File: src/rtl/jtag_tap_target_pkg.sv
// Shared JTAG TAP definitions: one-hot TAP_* state codes and the IEEE 1149.1 next-state function.
// The host FSM and the target use this same encoding.
package jtag_tap_target_pkg;

  localparam int unsigned IDCODE_LEN = 32;

  typedef enum logic [15:0] {
    TAP_TEST_LOGIC_RESET = 16'h0001,
    TAP_RUN_TEST_IDLE    = 16'h0002,
    TAP_SELECT_DR        = 16'h0004,
    TAP_CAPTURE_DR       = 16'h0008,
    TAP_SHIFT_DR         = 16'h0010,
    TAP_EXIT1_DR         = 16'h0020,
    TAP_PAUSE_DR         = 16'h0040,
    TAP_EXIT2_DR         = 16'h0080,
    TAP_UPDATE_DR        = 16'h0100,
    TAP_SELECT_IR        = 16'h0200,
    TAP_CAPTURE_IR       = 16'h0400,
    TAP_SHIFT_IR         = 16'h0800,
    TAP_EXIT1_IR         = 16'h1000,
    TAP_PAUSE_IR         = 16'h2000,
    TAP_EXIT2_IR         = 16'h4000,
    TAP_UPDATE_IR        = 16'h8000
  } tap_state_e;

  typedef enum logic [1:0] {
    DR_BYPASS,
    DR_IDCODE,
    DR_USER
  } dr_sel_e;

  function automatic tap_state_e tap_next(input tap_state_e state, input logic tms);
    tap_state_e nxt;
    case (state)
      TAP_TEST_LOGIC_RESET: nxt = tms ? TAP_TEST_LOGIC_RESET : TAP_RUN_TEST_IDLE;
      TAP_RUN_TEST_IDLE:    nxt = tms ? TAP_SELECT_DR        : TAP_RUN_TEST_IDLE;
      TAP_SELECT_DR:        nxt = tms ? TAP_SELECT_IR        : TAP_CAPTURE_DR;
      TAP_CAPTURE_DR:       nxt = tms ? TAP_EXIT1_DR         : TAP_SHIFT_DR;
      TAP_SHIFT_DR:         nxt = tms ? TAP_EXIT1_DR         : TAP_SHIFT_DR;
      TAP_EXIT1_DR:         nxt = tms ? TAP_UPDATE_DR        : TAP_PAUSE_DR;
      TAP_PAUSE_DR:         nxt = tms ? TAP_EXIT2_DR         : TAP_PAUSE_DR;
      TAP_EXIT2_DR:         nxt = tms ? TAP_UPDATE_DR        : TAP_SHIFT_DR;
      TAP_UPDATE_DR:        nxt = tms ? TAP_SELECT_DR        : TAP_RUN_TEST_IDLE;
      TAP_SELECT_IR:        nxt = tms ? TAP_TEST_LOGIC_RESET : TAP_CAPTURE_IR;
      TAP_CAPTURE_IR:       nxt = tms ? TAP_EXIT1_IR         : TAP_SHIFT_IR;
      TAP_SHIFT_IR:         nxt = tms ? TAP_EXIT1_IR         : TAP_SHIFT_IR;
      TAP_EXIT1_IR:         nxt = tms ? TAP_UPDATE_IR        : TAP_PAUSE_IR;
      TAP_PAUSE_IR:         nxt = tms ? TAP_EXIT2_IR         : TAP_PAUSE_IR;
      TAP_EXIT2_IR:         nxt = tms ? TAP_UPDATE_IR        : TAP_SHIFT_IR;
      TAP_UPDATE_IR:        nxt = tms ? TAP_SELECT_DR        : TAP_RUN_TEST_IDLE;
      default:              nxt = TAP_TEST_LOGIC_RESET;
    endcase
    return nxt;
  endfunction

endpackage

File: src/rtl/jtag_tap_target_if.sv
// JTAG pin bundle between a TAP host (master) and a TAP target (slave).
interface jtag_tap_target_if;
  logic tck;
  logic tms;
  logic tdi;
  logic tdo;
  logic tdo_oe;

  modport master (output tck, output tms, output tdi, input tdo, input tdo_oe);
  modport slave  (input tck, input tms, input tdi, output tdo, output tdo_oe);
endinterface

File: src/rtl/jtag_edge_sync.sv
// Two-flop synchronisers for tck/tms/tdi plus registered tck rise/fall pulses;
// tms_s/tdi_s are aligned with the pulses, three clk after the pin edge.
module jtag_edge_sync (
  input  logic clk,
  input  logic rst,
  input  logic tck,
  input  logic tms,
  input  logic tdi,
  output logic tck_rise,
  output logic tck_fall,
  output logic tms_s,
  output logic tdi_s
);

  logic [1:0] tck_meta;
  logic [1:0] tms_meta;
  logic [1:0] tdi_meta;
  logic       tck_d;

  // NOTE: non-blocking assignments make every flop sample pre-edge values, so the chain really is N stages deep.
  always_ff @(posedge clk or posedge rst) begin
    if (rst) begin
      tck_meta <= 2'b00;
      tms_meta <= 2'b00;
      tdi_meta <= 2'b00;
      tck_d    <= 1'b0;
      tck_rise <= 1'b0;
      tck_fall <= 1'b0;
      tms_s    <= 1'b0;
      tdi_s    <= 1'b0;
    end else begin
      tck_meta <= {tck_meta[0], tck};
      tms_meta <= {tms_meta[0], tms};
      tdi_meta <= {tdi_meta[0], tdi};
      tck_d    <= tck_meta[1];
      tck_rise <= tck_meta[1] & ~tck_d;
      tck_fall <= ~tck_meta[1] & tck_d;
      tms_s    <= tms_meta[1];
      tdi_s    <= tdi_meta[1];
    end
  end

endmodule

File: src/rtl/jtag_tap_target.sv
// Device-side JTAG TAP: oversampled 16-state controller with IR, IDCODE, BYPASS and a user DR.
// Optional macro JTAG_TARGET_TRST_EN adds the synchronised active-low trst_n port.
module jtag_tap_target
  import jtag_tap_target_pkg::*;
#(
  parameter int unsigned       IR_LEN      = 10,
  parameter logic [31:0]       IDCODE_VAL  = 32'h0A01_0C3D,
  parameter logic [IR_LEN-1:0] IR_IDCODE   = IR_LEN'('h003),
  parameter logic [IR_LEN-1:0] IR_USER     = IR_LEN'('h020),
  parameter int unsigned       USER_DR_LEN = 32
) (
  input  logic                   clk,
  input  logic                   rst,
`ifdef JTAG_TARGET_TRST_EN
  input  logic                   trst_n,
`endif
  jtag_tap_target_if.slave       jtag,
  output logic [15:0]            tap_state,
  output logic [IR_LEN-1:0]      ir_value,
  input  logic [USER_DR_LEN-1:0] user_capture_data,
  output logic [USER_DR_LEN-1:0] user_update_data,
  output logic                   user_update_pulse,
  output logic                   tlr_pulse
);

  logic tck_rise;
  logic tck_fall;
  logic tms_s;
  logic tdi_s;

  jtag_edge_sync u_edge_sync (
    .clk      (clk),
    .rst      (rst),
    .tck      (jtag.tck),
    .tms      (jtag.tms),
    .tdi      (jtag.tdi),
    .tck_rise (tck_rise),
    .tck_fall (tck_fall),
    .tms_s    (tms_s),
    .tdi_s    (tdi_s)
  );

  logic force_tlr;

`ifdef JTAG_TARGET_TRST_EN
  logic [1:0] trst_sync;

  always_ff @(posedge clk or posedge rst) begin
    if (rst) trst_sync <= 2'b11;
    else     trst_sync <= {trst_sync[0], trst_n};
  end

  assign force_tlr = ~trst_sync[1];
`else
  assign force_tlr = 1'b0;
`endif

  tap_state_e state_q;
  tap_state_e state_d;
  logic       enter_tlr;

  // NOTE: every signal driven by an always_comb gets a default first, so no latch is inferred.
  always_comb begin
    state_d = state_q;
    if (force_tlr)     state_d = TAP_TEST_LOGIC_RESET;
    else if (tck_rise) state_d = tap_next(state_q, tms_s);
    enter_tlr = (state_d == TAP_TEST_LOGIC_RESET) && (state_q != TAP_TEST_LOGIC_RESET);
  end

  always_ff @(posedge clk or posedge rst) begin
    if (rst) state_q <= TAP_TEST_LOGIC_RESET;
    else     state_q <= state_d;
  end

  assign tap_state = state_q;

  dr_sel_e dr_sel;

  always_comb begin
    dr_sel = DR_BYPASS;
    if (ir_value == IR_IDCODE)    dr_sel = DR_IDCODE;
    else if (ir_value == IR_USER) dr_sel = DR_USER;
  end

  logic [IR_LEN-1:0]      ir_shift;
  logic [IDCODE_LEN-1:0]  idcode_dr;
  logic [USER_DR_LEN-1:0] user_dr;
  logic                   bypass_dr;

  // NOTE: shift registers are reset too, so a reset mid-shift leaves no partial contents behind.
  always_ff @(posedge clk or posedge rst) begin
    if (rst) begin
      ir_shift          <= '0;
      idcode_dr         <= '0;
      user_dr           <= '0;
      bypass_dr         <= 1'b0;
      ir_value          <= IR_IDCODE;
      user_update_data  <= '0;
      user_update_pulse <= 1'b0;
      tlr_pulse         <= 1'b0;
    end else begin
      user_update_pulse <= 1'b0;
      tlr_pulse         <= enter_tlr;
      if (enter_tlr) begin
        ir_value <= IR_IDCODE;
      end else if (tck_rise) begin
        // Actions are keyed on the state being left, not the one being entered.
        case (state_q)
          TAP_CAPTURE_IR: ir_shift <= IR_LEN'(2'b01);
          TAP_SHIFT_IR:   ir_shift <= {tdi_s, ir_shift[IR_LEN-1:1]};
          TAP_UPDATE_IR:  ir_value <= ir_shift;
          TAP_CAPTURE_DR: begin
            case (dr_sel)
              DR_IDCODE: idcode_dr <= IDCODE_VAL;
              DR_USER:   user_dr   <= user_capture_data;
              default:   bypass_dr <= 1'b0;
            endcase
          end
          TAP_SHIFT_DR: begin
            case (dr_sel)
              DR_IDCODE: idcode_dr <= {tdi_s, idcode_dr[IDCODE_LEN-1:1]};
              DR_USER:   user_dr   <= (user_dr >> 1) | (USER_DR_LEN'(tdi_s) << (USER_DR_LEN - 1));
              default:   bypass_dr <= tdi_s;
            endcase
          end
          TAP_UPDATE_DR: begin
            if (dr_sel == DR_USER) begin
              user_update_data  <= user_dr;
              user_update_pulse <= 1'b1;
            end
          end
          default: ;
        endcase
      end
    end
  end

  logic dr_out;

  always_comb begin
    dr_out = bypass_dr;
    case (dr_sel)
      DR_IDCODE: dr_out = idcode_dr[0];
      DR_USER:   dr_out = user_dr[0];
      default:   dr_out = bypass_dr;
    endcase
  end

  logic tdo_q;
  logic tdo_oe_q;

  always_ff @(posedge clk or posedge rst) begin
    if (rst) begin
      tdo_q    <= 1'b0;
      tdo_oe_q <= 1'b0;
    end else if (tck_fall) begin
      case (state_q)
        TAP_SHIFT_IR: begin
          tdo_q    <= ir_shift[0];
          tdo_oe_q <= 1'b1;
        end
        TAP_SHIFT_DR: begin
          tdo_q    <= dr_out;
          tdo_oe_q <= 1'b1;
        end
        default: begin
          tdo_q    <= 1'b0;
          tdo_oe_q <= 1'b0;
        end
      endcase
    end
  end

  assign jtag.tdo    = tdo_q;
  assign jtag.tdo_oe = tdo_oe_q;

endmodule

File: src/flat_wrapper.sv
// flat-port wrapper written by rule: the top's interface ports become plain ports
module jtag_tap_target_flat import jtag_tap_target_pkg::*;
#(
  parameter int unsigned       IR_LEN      = 10,
  parameter logic [31:0]       IDCODE_VAL  = 32'h0A01_0C3D,
  parameter logic [IR_LEN-1:0] IR_IDCODE   = IR_LEN'('h003),
  parameter logic [IR_LEN-1:0] IR_USER     = IR_LEN'('h020),
  parameter int unsigned       USER_DR_LEN = 32
)
  (clk, rst, tap_state, ir_value, user_capture_data, user_update_data, user_update_pulse, tlr_pulse, jtag_tck, jtag_tms, jtag_tdi, jtag_tdo, jtag_tdo_oe);
  jtag_tap_target_if jtag_i ();
  input  logic clk;
  input  logic rst;
  output logic [15:0] tap_state;
  output logic [IR_LEN-1:0] ir_value;
  input  logic [USER_DR_LEN-1:0] user_capture_data;
  output logic [USER_DR_LEN-1:0] user_update_data;
  output logic user_update_pulse;
  output logic tlr_pulse;
  input wire logic [$bits(jtag_i.tck)-1:0] jtag_tck;
  input wire logic [$bits(jtag_i.tms)-1:0] jtag_tms;
  input wire logic [$bits(jtag_i.tdi)-1:0] jtag_tdi;
  output wire logic [$bits(jtag_i.tdo)-1:0] jtag_tdo;
  output wire logic [$bits(jtag_i.tdo_oe)-1:0] jtag_tdo_oe;
  assign jtag_i.tck = jtag_tck;
  assign jtag_i.tms = jtag_tms;
  assign jtag_i.tdi = jtag_tdi;
  assign jtag_tdo = jtag_i.tdo;
  assign jtag_tdo_oe = jtag_i.tdo_oe;
  jtag_tap_target #(.IR_LEN(IR_LEN), .IDCODE_VAL(IDCODE_VAL), .IR_IDCODE(IR_IDCODE), .IR_USER(IR_USER), .USER_DR_LEN(USER_DR_LEN)) u_core (.clk(clk), .rst(rst), .jtag(jtag_i), .tap_state(tap_state), .ir_value(ir_value), .user_capture_data(user_capture_data), .user_update_data(user_update_data), .user_update_pulse(user_update_pulse), .tlr_pulse(tlr_pulse));
endmodule
File: config.mk
export PLATFORM = ihp-sg13g2
export DESIGN_NAME = jtag_tap_target_flat
export DESIGN_NICKNAME = d
export VERILOG_FILES = /design/src/rtl/jtag_tap_target_pkg.sv /design/src/rtl/jtag_tap_target_if.sv /design/src/rtl/jtag_edge_sync.sv /design/src/rtl/jtag_tap_target.sv /design/src/flat_wrapper.sv
export SDC_FILE = /design/constraint.sdc
export NUM_CORES = 1
export LEC_CHECK = 0
export BUFFER_PORTS_ARGS = -buffer_cell sg13g2_buf_4
export CORE_MARGIN = 20
export CORE_UTILIZATION = 59
export CTS_BUF_LIST = sg13g2_buf_4 sg13g2_buf_8
export DETAILED_ROUTE_END_ITERATION = 10
export PLACE_DENSITY = 0.91
export REMOVE_ABC_BUFFERS = 1
export SYNTH_ARGS = -nofsm -noshare
export SYNTH_HDL_FRONTEND = slang
export SYNTH_SLANG_ARGS = --single-unit
File: constraint.sdc
create_clock -name clk -period 3.2 [get_ports clk]
set_input_delay 0.16 -clock clk [delete_from_list [all_inputs] [get_ports clk]]
set_output_delay 0.16 -clock clk [all_outputs]
set_load 0.01 [all_outputs]
* Word-level counts from Yosys, hierarchy flattened
Cells that the tools add are included.
** Word-level totals
- Flip-flop bits (word level) :: 148
- Bits in latches :: 0
- Bits in writable memories :: 0
- ROM bits :: 0
- Bits of input ports :: 37
- Output and inout port bits :: 62
- Word-level logic and storage cells :: 105
- Memories :: 0
** Operators by class
- Add/sub/neg operators :: 0
- Multiply operators :: 0
- Div/mod/pow operators :: 0
- $lt $le $gt $ge :: 0
- Equal/unequal tests :: 28
- Shift-type cells :: 0
- Mux-type cells :: 36
- Bitwise logic cells :: 6
- Reductions and logical operators :: 16
** Operators with widths (count)
- case mux 16 bit (12 select lines) :: 1
- 2-to-1 mux 32 bit :: 4
- case mux 32 bit (2 select lines) :: 2
- 2-to-1 mux 16 bit :: 3
- 2-to-1 mux 10 bit :: 4
- equality test 16 x 1 -> 1 bit, second input constant :: 2
- bitwise OR 31 x 32 -> 32 bit :: 1
- case mux 10 bit (2 select lines) :: 1
- 2-to-1 mux 9 bit :: 2
- equality test 16 x 10 -> 1 bit, second input constant :: 1
- equality test 16 x 11 -> 1 bit, second input constant :: 1
- equality test 16 x 12 -> 1 bit, second input constant :: 1
- equality test 16 x 13 -> 1 bit, second input constant :: 1
- equality test 16 x 14 -> 1 bit, second input constant :: 1
- equality test 16 x 15 -> 1 bit, second input constant :: 1
- equality test 16 bit, second input constant :: 1
- equality test 16 x 2 -> 1 bit, second input constant :: 1
- equality test 16 x 3 -> 1 bit, second input constant :: 1
- equality test 16 x 4 -> 1 bit, second input constant :: 1
- equality test 16 x 5 -> 1 bit, second input constant :: 1
- equality test 16 x 6 -> 1 bit, second input constant :: 1
- equality test 16 x 7 -> 1 bit, second input constant :: 1
- equality test 16 x 8 -> 1 bit, second input constant :: 1
- equality test 16 x 9 -> 1 bit, second input constant :: 1
- 26 further kinds :: 51

* Longest topological paths before layout
Gate-level depths: netlist of the first run.
- Depth after elaboration :: 8
- Mapped depth :: 10
- Depth with buffers taken out :: 7

* Hierarchy
A second synthesis of the first run with hierarchy kept.
** Unflattened totals
- Cell total of the unflattened synthesis :: 715
- Area, all modules :: 12787.4 um2
** Modules (own cells, without submodules)
- jtag_tap_target :: instances 1, cells an instance 701, area an instance 12224.9 um2
- jtag_edge_sync :: instances 1, cells an instance 14, area an instance 562.5 um2

* Worst setup path before layout of the first run
OpenSTA, ideal clock, no wires.
- Path kind :: reg-to-reg
- From :: register u_core.state_q[4] (netlist: u_core.tap_state[4])
- To :: register u_core.ir_value[0]
- Library setup time :: 0.122 ns
- Arrival time :: 1.401 ns
- Data required time :: 3.078 ns
- Path slack :: 1.677 ns
- Stages on the path, launching flop included :: 11
- Path buffers :: 3
- Cell sequence :: dfrbpq_1 > buf_16 > or4_1 > buf_4 > nor3_2 > nand4_1 > a21oi_1 > a221oi_1 > nor4_2 > buf_8 > o21ai_1
** Between the ends
- Longest elaborated chain between the ends :: 8
- Elaborated cells between the ends (all ways) :: 28
- Classes of those cells :: eq/ne: 18; mux: 3; reduce/logical: 7
** Ends and longest elaborated chain
- start, declared :: line jtag_tap_target.sv:58 : tap_state_e state_q;
- start signal, assigned :: line jtag_tap_target.sv:72 : else state_q <= state_d;
- equality test 16 x 2 -> 1 bit (tied with other cells) :: line jtag_tap_target_pkg.sv:34 : case (state)
- OR reduction 3 bit (no source line) / OR reduction 2 bit (equally long branches)
- case mux 16 bit (12 select lines) :: line jtag_tap_target_pkg.sv:34
- 2-to-1 mux 16 bit :: line jtag_tap_target.sv:66 : else if (tck_rise) state_d = tap_next(state_q, tms_s);
- equality test 16 x 1 -> 1 bit :: line jtag_tap_target.sv:67 : enter_tlr = (state_d == TAP_TEST_LOGIC_RESET) && (state_q != TAP_TEST_LOGIC_RESET);
- logical AND 1 bit * :: line jtag_tap_target.sv:67
- via u_core.enter_tlr :: line jtag_tap_target.sv:60 : logic enter_tlr;
- nonzero test 2 bit (no source line)
- AND reduction 2 bit (no source line)
- end signal, assigned :: line jtag_tap_target.sv:111 : TAP_UPDATE_IR: ir_value <= ir_shift;
- end, declared :: line jtag_tap_target.sv:19 : output logic [IR_LEN-1:0] ir_value,
Mark *: on every way through the listed nets, which the timed path passes. The rest lies on a longest branch.
A chain may end at the register's enable or synchronous reset.

* Worst setup path after layout of the first run
- From :: register u_core.state_q[8] (netlist: u_core.tap_state[8])
- To :: register u_core.idcode_dr[13]
** Between the ends
- Longest elaborated chain between the ends :: 8
- Elaborated cells between the ends (all ways) :: 30
- Classes of those cells :: eq/ne: 20; mux: 3; bitwise: 1; reduce/logical: 6
** Ends and longest elaborated chain
- equality test 16 x 2 -> 1 bit (tied with other cells) :: line jtag_tap_target_pkg.sv:34
- OR reduction 3 bit (no source line) / OR reduction 2 bit (equally long branches)
- case mux 16 bit (12 select lines) :: line jtag_tap_target_pkg.sv:34
- 2-to-1 mux 16 bit :: line jtag_tap_target.sv:66
- equality test 16 x 1 -> 1 bit :: line jtag_tap_target.sv:67
- logical AND 1 bit :: line jtag_tap_target.sv:67
- NOT 1 bit (no source line)
- AND reduction 5 bit (no source line)
- end signal, assigned :: line jtag_tap_target.sv:121 : DR_IDCODE: idcode_dr <= {tdi_s, idcode_dr[IDCODE_LEN-1:1]};
- end, declared :: line jtag_tap_target.sv:86 : logic [IDCODE_LEN-1:0] idcode_dr;
Parallel ways exist; a longest one is shown, timed or not.

==> flow_summary.toml, run 1 <==
[finish]
drive_gt1_share_pct = 17.7
fill_cells = 814
final_cells = 902
n_antenna_cell = 0
nNetsFinal = 929
final_common_cell = "dfrbpq_1"
stdcell_area_um2 = 15500
register_area_um2 = 7250
multi_input_area_um2 = 4740
syn_to_final_growth_pct = 19.5
layout_common_cells = "148 x dfrbpq_1, 113 x nand2_1, 98 x buf_4"

[clock_network]
clockBufferDepth = 3
cts_tree = "built"
clk_latency_ps = 300
numCtsBuffers = 49
root_buffer = "buf_8"
cts_resized = 0
path_clk_slew_ps = 20
clock-sinks = 148
ctsHoldBuffers = 3
cts_setup_buffers = 0
htreeDepth = 5

[global_routing]
track_usage_pct = 10.1
gr-total-overflow = 0
grt_pass1_vias = 6047
grt_pass1_wl_um = 42200
antenna_found_initial = 0
grt_start_max_net_pins = 17

[synthesis]
syn_area_per_cell_um2 = 18.2
synth_top_cell_area_share_pct = 56.0
syn_area_um2 = 12900
synth_seq_cells = 148
seq_area_frac_synth_pct = 56.0
synth_area_leaders = "dfrbpq_1 56%, nand2_1 6.3%, o21ai_1 6.2%"
synth_top_area_cell = "dfrbpq_1"
synth_cell_type_count = 37
yosysWarningCount = 1
syn_inst = 712

[sta]
period_share_pct = 67.8
fin_hold_ws_ps = 93.6
min_period_ps = 2170
finalSetupTns_ps = 0
finalSetupViolations = 0
slew_headroom_pct = 82.0
tightest_slew_ps = 452
grt_setup_unrepaired = "no"
finClkSkew_ps = 9.69
hold_violations = 0
drv_fanout = 1
maxSlewViolCount = 0
max_freq_mhz = 461

[power_and_ir_drop]
p_switching_uw = 900
cellInternalPower_uw = 3880
seq_power_share_pct = 54.9
powerDensity_nw_per_um2 = 309
clkPwrFrac_pct = 36.3
leakage_uw = 0.508
vdd_drop_max_mv = 6.71
power_frac_comb_pct = 8.8
sw_frac_of_total_pct = 18.8

[floorplanning]
n_tap_cell = 0
rows = 38
die_h_um = 188
ioPinCount = 99
core_area_um2 = 21200
start_util_pct = 60.9
die_area_um2 = 35400
dieWidth_um = 188

[setup_path]
critical_path_buf_inv_count = 5
cp.required_ps = 3370
end_kind = "flop"
critPathKind = "flop to flop"
crit_family = "simple AND/OR/NAND/NOR gates"
cp_max_fo = 8
cpMostUsedCell = "buf_1"
slowest_delay_ps = 250
cp-start-kind = "flop"
critPathSlowestCell = "nand4_1"
arrival_ps = 2340
cp_cell_sequence = "buf_1, nor4_1, nor2b_2, nand4_1, inv_1, nand2_1, buf_1, buf_1, buf_1, nand2_1, o21ai_1"

[status]
failed_checks = "fanout limit"
outcome = "complete, but fails checks"

[detailed_routing]
drcViolationCount = 0
routed_wl_um = 27200
dr.pass1.iters = 4
wl_per_cell_um = 30.1
viasPerCell = 6.92
ant_nets = 0
vias = 6238
drtIter0Drc = 577

[placement]
hpwlAfterDp_um = 18900
io_buffers = 98
place.gp.congestion = 0.530
place_area_um2 = 14200
place_inst = 838

[hold_path]
hold_class = "input pin to flop"

[flow_run]
cap_violations = 0
[cell families after synthesis]
kind of cell / Yosys count / share of synthesized area, %
buf+inv: 87 / 7.37
mux: 34 / 4.77
flops: 148 / 56.0
simple gates: 271 / 18.9
xor+xnor: 10 / 1.12
compound gates: 162 / 11.9
[power by group through the flow]
stage | Combinational, µW | Sequential (µW) | Clock [µW]
detailed placement | 399 | 2640 | 0
finish | 422 | 2620 | 1730
CTS | 414 | 2620 | 1730
floorplan | 239 | 2650 | 0
global placement | 388 | 2630 | 0
global route | 456 | 2630 | 1810
[worst register-to-register path, stage delays in order, from the launching register on]
cell	delay [ps]
dfrbpq_1	180
buf_1	150
nor4_1	220
nor2b_2	220
nand4_1	250
inv_1	110
nand2_1	210
buf_1	200
buf_1	180
buf_1	190
nand2_1	90
o21ai_1	60
[final timing paths]
kind                       slack [ps]                            from  cells after the start                              to
min in group asynchronous         240                             rst                      2            u_core.idcode_dr[24]
max in group asynchronous        2020                             rst                      6              u_core.user_dr[15]
setup / recovery                 1030             u_core.tap_state[8]                     11            u_core.idcode_dr[13]
hold / removal                     90           user_capture_data[31]                      3              u_core.user_dr[31]
setup reg to reg                 1030             u_core.tap_state[8]                     11            u_core.idcode_dr[13]
hold reg to reg                   190  u_core.u_edge_sync.tdi_meta[0]                      0  u_core.u_edge_sync.tdi_meta[1]
[sequential cells by signal, summed over array words and instances (netlist names), 10 cells and up]
signal / flops
u_core.tap_state: 16
u_core.ir_value: 10
u_core.idcode_dr: 32
u_core.user_update_data: 32
u_core.ir_shift: 10
u_core.user_dr: 32
[synthesized netlist by cell type (all sizes together)]
cell type / instances
nand3b: 1
nor2: 16
a22oi: 15
a21oi: 49
or2: 4
o21ai: 89
nand2b: 4
or4: 7
nand3: 9
a21o: 6
xor2: 4
buf: 59
dlygate4sd2: 1
nor2b: 9
a221oi: 3
dfrbpq: 148
and2: 44
nor4: 19
nand4: 9
and3: 4
mux2: 34
and4: 4
or3: 1
xnor2: 6
nor3: 27
inv: 27
nand2: 113
[stage by stage]
step	power (µW)	setup WS, ps	util (%)
floorplan	2890	309	-
global placement	3020	1220	66.9
detailed placement	3040	1150	66.9
CTS	4770	1060	72.8
global route	4900	864	72.8
finish	4780	1030	72.8
[layer usage]
layer | track usage (%) | routed length, µm | vias up | part of all wire, %
Metal5 | 0 | 25 | - | 0.092
Metal2 | 28.2 | 14800 | 2961 | 54
Metal4 | 0.163 | 1830 | 4 | 6.7
Metal3 | 13.8 | 10600 | 340 | 39
Metal1 | - | - | 2933 | -
[area by class of cell]
cell class                      count  area share, %
Timing Repair Buffer              189           13.7
Sequential cell                   148           46.9
Multi-Input combinational cell    477           30.6
Inverter                           27          0.950
Clock buffer                       49           7.47
Clock inverter                     12          0.422
Power figures use the tool's default switching activity.
==> run 2: changes to the inputs <==
==> constraint.sdc (replaced) <==
create_clock -name clk -period 2 [get_ports clk]
set_input_delay 0.1 -clock clk [delete_from_list [all_inputs] [get_ports clk]]
set_output_delay 0.1 -clock clk [all_outputs]
set_load 0.01 [all_outputs]
==> flow_summary.toml, run 2 (synthesized netlist as in run 1, its figures left out) <==
[status]
outcome = "complete, but fails checks"
failed_checks = "fanout limit"

[power_and_ir_drop]
power_frac_comb_pct = 8.9
seq_power_share_pct = 54.8
clkPwrFrac_pct = 36.3
vdd_drop_max_mv = 8.02
leakage_uw = 0.505
finalPower_uw = 7680
sw_frac_of_total_pct = 19.1
powerDensity_nw_per_um2 = 493
p_switching_uw = 1470
cellInternalPower_uw = 6210

[clock_network]
root_buffer = "buf_8"
path_clk_slew_ps = 30
clk_latency_ps = 310
clockBufferDepth = 3
cts_tree = "built"
numCtsBuffers = 49
htreeDepth = 5
clock-sinks = 148

[sta]
finalSetupTns_ps = 0
maxSlewViolCount = 0
slew_headroom_pct = 88.8
max_freq_mhz = 539
drv_fanout = 1
hold_violations = 0
finClkSkew_ps = 12.8
period_share_pct = 92.7
tightest_slew_ps = 282
fin_hold_ws_ps = 25.7
min_period_ps = 1850
grt_setup_unrepaired = "no"
finalSetupViolations = 0

[global_routing]
grt_start_max_net_pins = 17
grt_pass1_vias = 6121
grtUsagemetal2_pct = 30.1
grt.busiest_layer = "Metal2"
track_usage_pct = 10.6
antenna_found_initial = 0
metal3_usage_pct = 13.8
gr-usage-metal4_pct = 0.729
gr-total-overflow = 0
grt_pass1_wl_um = 44000

[finish]
n_antenna_cell = 0
stdcell_area_um2 = 15600
final_util_pct = 73.3
drive_gt1_share_pct = 18.9
nNetsFinal = 938
top_regs = "u_core.idcode_dr x32, u_core.user_dr x32, u_core.user_update_data x32"
syn_to_final_growth_pct = 20.3
layout_common_cells = "148 x dfrbpq_1, 112 x nand2_1, 98 x buf_4"
final_common_cell = "dfrbpq_1"

[hold_path]
hold_class = "input pin to flop"
min_path_cells = 3

[detailed_routing]
routed_wl_um = 28300
drcViolationCount = 0
dr_wl_metal3_um = 10700
viasPerCell = 7.03
drtIter0Drc = 550
dr.pass1.iters = 5
metal2_length_um = 15400
vias = 6406
wl_per_cell_um = 31.0
dr_wl_metal4_um = 2200
ant_nets = 0

[setup_path]
slowest_delay_ps = 220
crit_family = "simple AND/OR/NAND/NOR gates"
cp_cell_sequence = "buf_1, or2_1, nor4_1, nand4_1, inv_1, nand2_1, buf_1, buf_1, nor3_1, a21oi_1"
cpMostUsedCell = "buf_1"
reg2reg_depth = 10
end_kind = "flop"
critical_path_buf_inv_count = 4
cp-start-kind = "flop"
path_depth = 10
cp.required_ps = 2160
cp_max_fo = 8
critPathSlowestCell = "nand4_1"
arrival_ps = 2020
critPathKind = "flop to flop"

[floorplanning]
n_tap_cell = 0
die_area_um2 = 35400
core_area_um2 = 21200
start_util_pct = 60.9
die_h_um = 188
ioPinCount = 99
rows = 38
dieWidth_um = 188

[placement]
hpwlAfterDp_um = 19000
place_area_um2 = 14300
io_buffers = 98
place.gp.congestion = 0.534

[flow_run]
cap_violations = 0
## run 2: path summary, 6_finish.rpt
kind / to / slack [ps] / from
min: u_core.user_dr[31] / 30 / user_capture_data[31]
max: u_core.idcode_dr[4] / 150 / u_core.tap_state[5]
max in group asynchronous: u_core.idcode_dr[1] / 1090 / rst
max reg2reg: u_core.idcode_dr[4] / 150 / u_core.tap_state[5]
min in group asynchronous: u_core.ir_value[8] / 240 / rst
min reg2reg: u_core.u_edge_sync.tms_meta[1] / 190 / u_core.u_edge_sync.tms_meta[0]
## run 2: per-stage QoR
step	setup slack, ps	instances
final	146	911
after global routing	5.59	911
after CTS	92.8	911
after detailed placement	136	847
after global placement	260	847
after floorplan	-831	652
## run 2: worst reg2reg max path, stage by stage, from the launching register on
cell and delay [ps]:
dfrbpq_1 200, buf_1 170, or2_1 170, nor4_1 180
nand4_1 220, inv_1 90, nand2_1 150, buf_1 180
buf_1 160, nor3_1 120, a21oi_1 70
## run 2: layer usage
layer / vias up / part of all wire [%]
Metal1: 2956 / -
Metal4: 4 / 7.8
Metal5: - / 0.096
Metal2: 3068 / 54
Metal3: 378 / 38
## run 2: layout make-up
cell class              instances  area, µm²
fillers                       791       5670
clock inverters                12       65.3
multi-input cells             477       4750
flip-flops and latches        148       7250
inverters                      27        147
clock buffers                  49       1160
repair buffers                198       2200
## run 2: timing repair
| item | in CTS | in global routing |
|---|---|---|
| resized for setup | 0 | 3 |
| endpoints found under the setup margin | 0 | 8 |
| hold buffers | 3 | 0 |
| setup buffers | 0 | 0 |
| hold endpoints to repair | 3 | 0 |
## run 2: power by group through the flow
stage / clock [µW] / combinational, µW / sequential, µW
global placement: 0 / 618 / 4220
CTS: 2780 / 668 / 4200
floorplan: 0 / 382 / 4250
global route: 2910 / 739 / 4210
finish: 2790 / 684 / 4210
detailed placement: 0 / 641 / 4230
==> run 3: changes to the inputs <==
==> constraint.sdc (replaced) <==
create_clock -name clk -period 2 [get_ports clk]
set_input_delay 0.2 -clock clk [delete_from_list [all_inputs] [get_ports clk]]
set_output_delay 0.2 -clock clk [all_outputs]
set_load 0.01 [all_outputs]
==> flow_summary.toml, run 3 (synthesized netlist as in run 1, its figures left out) <==
[status]
outcome = "complete, but fails checks"
failed_checks = "fanout limit"

[finish]
top_regs = "u_core.idcode_dr x32, u_core.user_dr x32, u_core.user_update_data x32"
drive_gt1_share_pct = 18.5
syn_to_final_growth_pct = 21.0
layout_common_cells = "148 x dfrbpq_1, 112 x nand2_1, 100 x buf_4"
stdcell_area_um2 = 15700
n_antenna_cell = 0
final_common_cell = "dfrbpq_1"
nNetsFinal = 949
multi_input_area_um2 = 4750
register_area_um2 = 7250
fill_cells = 823

[flow_run]
cap_violations = 0

[floorplanning]
dieWidth_um = 188
n_tap_cell = 0
rows = 38
ioPinCount = 99
die_h_um = 188
core_area_um2 = 21200
start_util_pct = 60.9
die_area_um2 = 35400

[setup_path]
cp-start-kind = "flop"
cp.required_ps = 2170
end_kind = "flop"
critPathSlowestCell = "dfrbpq_1"
r2r-end = "u_core.ir_value[2]"
critPathKind = "flop to flop"
cp_cell_sequence = "or4_1, buf_1, nor4_2, a221oi_1, and4_1, a221oi_1, nor4_2, buf_2, o21ai_1"
cp_max_fo = 8
critical_path_buf_inv_count = 2
arrival_ps = 2030
rr_startpoint = "u_core.tap_state[14]"
reg2reg_depth = 9
r2r_slack_ps = 140
slowest_delay_ps = 240
crit_family = "simple AND/OR/NAND/NOR gates"

[clock_network]
root_buffer = "buf_8"
clk_latency_ps = 300
path_clk_slew_ps = 30
numCtsBuffers = 49
clockBufferDepth = 3
htreeDepth = 5
clock-sinks = 148
cts_tree = "built"

[detailed_routing]
viasPerCell = 6.96
dr.pass1.iters = 5
drcViolationCount = 0
routed_wl_um = 27800
drtIter0Drc = 538
vias = 6416
ant_nets = 0
wl_per_cell_um = 30.1

[sta]
maxSlewViolCount = 0
min_period_ps = 1860
finalSetupViolations = 0
tightest_slew_ps = 397
grt_setup_unrepaired = "no"
slew_headroom_pct = 84.1
drv_fanout = 1
hold_violations = 0
setup_ws_ps = 139
period_share_pct = 93.1
finClkSkew_ps = 8.65
max_freq_mhz = 537

[hold_path]
hold_class = "input pin to flop"
hp-start = "user_capture_data[29]"
min_path_cells = 3
min_to = "u_core.user_dr[29]"

[global_routing]
grt_pass1_wl_um = 43500
grt.busiest_layer = "Metal2"
antenna_found_initial = 0
gr-total-overflow = 0
grtUsagemetal2_pct = 29.4
metal3_usage_pct = 13.9
grt_pass1_vias = 6236
grt_start_max_net_pins = 17
gr-usage-metal4_pct = 0.541
track_usage_pct = 10.5

[placement]
hpwlAfterDp_um = 19400
io_buffers = 98
place.gp.congestion = 0.532
pre_cts_ws_ps = 135
place_area_um2 = 14300

[power_and_ir_drop]
finalPower_uw = 7660
powerDensity_nw_per_um2 = 489
leakage_uw = 0.490
vdd_drop_max_mv = 12.2
[run 3: worst max path at each step]
stage,from,depth (start not counted),endpoint
after floorplan,rst,1,u_core.bypass_dr
after global placement,u_core.tap_state[7],8,u_core.user_dr[25]
after detailed placement,u_core.tap_state[14],9,u_core.ir_value[2]
after CTS,u_core.tap_state[7],8,u_core.idcode_dr[12]
after global routing,u_core.tap_state[6],9,u_core.user_dr[9]
final,u_core.tap_state[14],9,u_core.ir_value[2]
[run 3: repair_timing]
item / CTS / global route
setup endpoints to repair: 0 / 12
setup buffers: 0 / 2
hold buffers: 3 / 0
endpoints found under the hold margin: 3 / 0
gates resized for setup: 0 / 3
[run 3: cell type report]
cell class,instances,area share (%)
flip-flops and latches,148,46.3
repair buffers,209,14.6
inverters,27,0.939
clock inverters,12,0.417
clock buffers,49,7.38
multi-input cells,477,30.4
[run 3: power breakdown]
| group | switching (µW) | internal, µW |
|---|---|---|
| logic | 405 | 282 |
| clock network | 958 | 1810 |
| registers | 82.9 | 4120 |
[run 3: worst reg2reg max path, stage by stage (launching register included)]
cell and delay [ps]:
dfrbpq_1 240, or4_1 220, buf_1 140, nor4_2 60, a221oi_1 230, and4_1 210, a221oi_1 110, nor4_2 230
buf_2 190, o21ai_1 100
[run 3: through the flow]
| step | TNS [ps] | utilization, % | instances | hold WS (ps) |
|---|---|---|---|---|
| floorplan | -156420 | - | 652 | 184 |
| global placement | 0 | 67.6 | 856 | 186 |
| detailed placement | 0 | 67.6 | 856 | 184 |
| CTS | 0 | 73.5 | 920 | 99.4 |
| global route | 0 | 73.7 | 922 | 93.9 |
| finish | 0 | 73.7 | 922 | 111 |
[run 3: routing by layer]
metal / vias to the layer above / wire (µm)
Metal5: - / 36
Metal4: 10 / 2050
Metal3: 371 / 10500
Metal2: 3058 / 15200
Metal1: 2977 / -
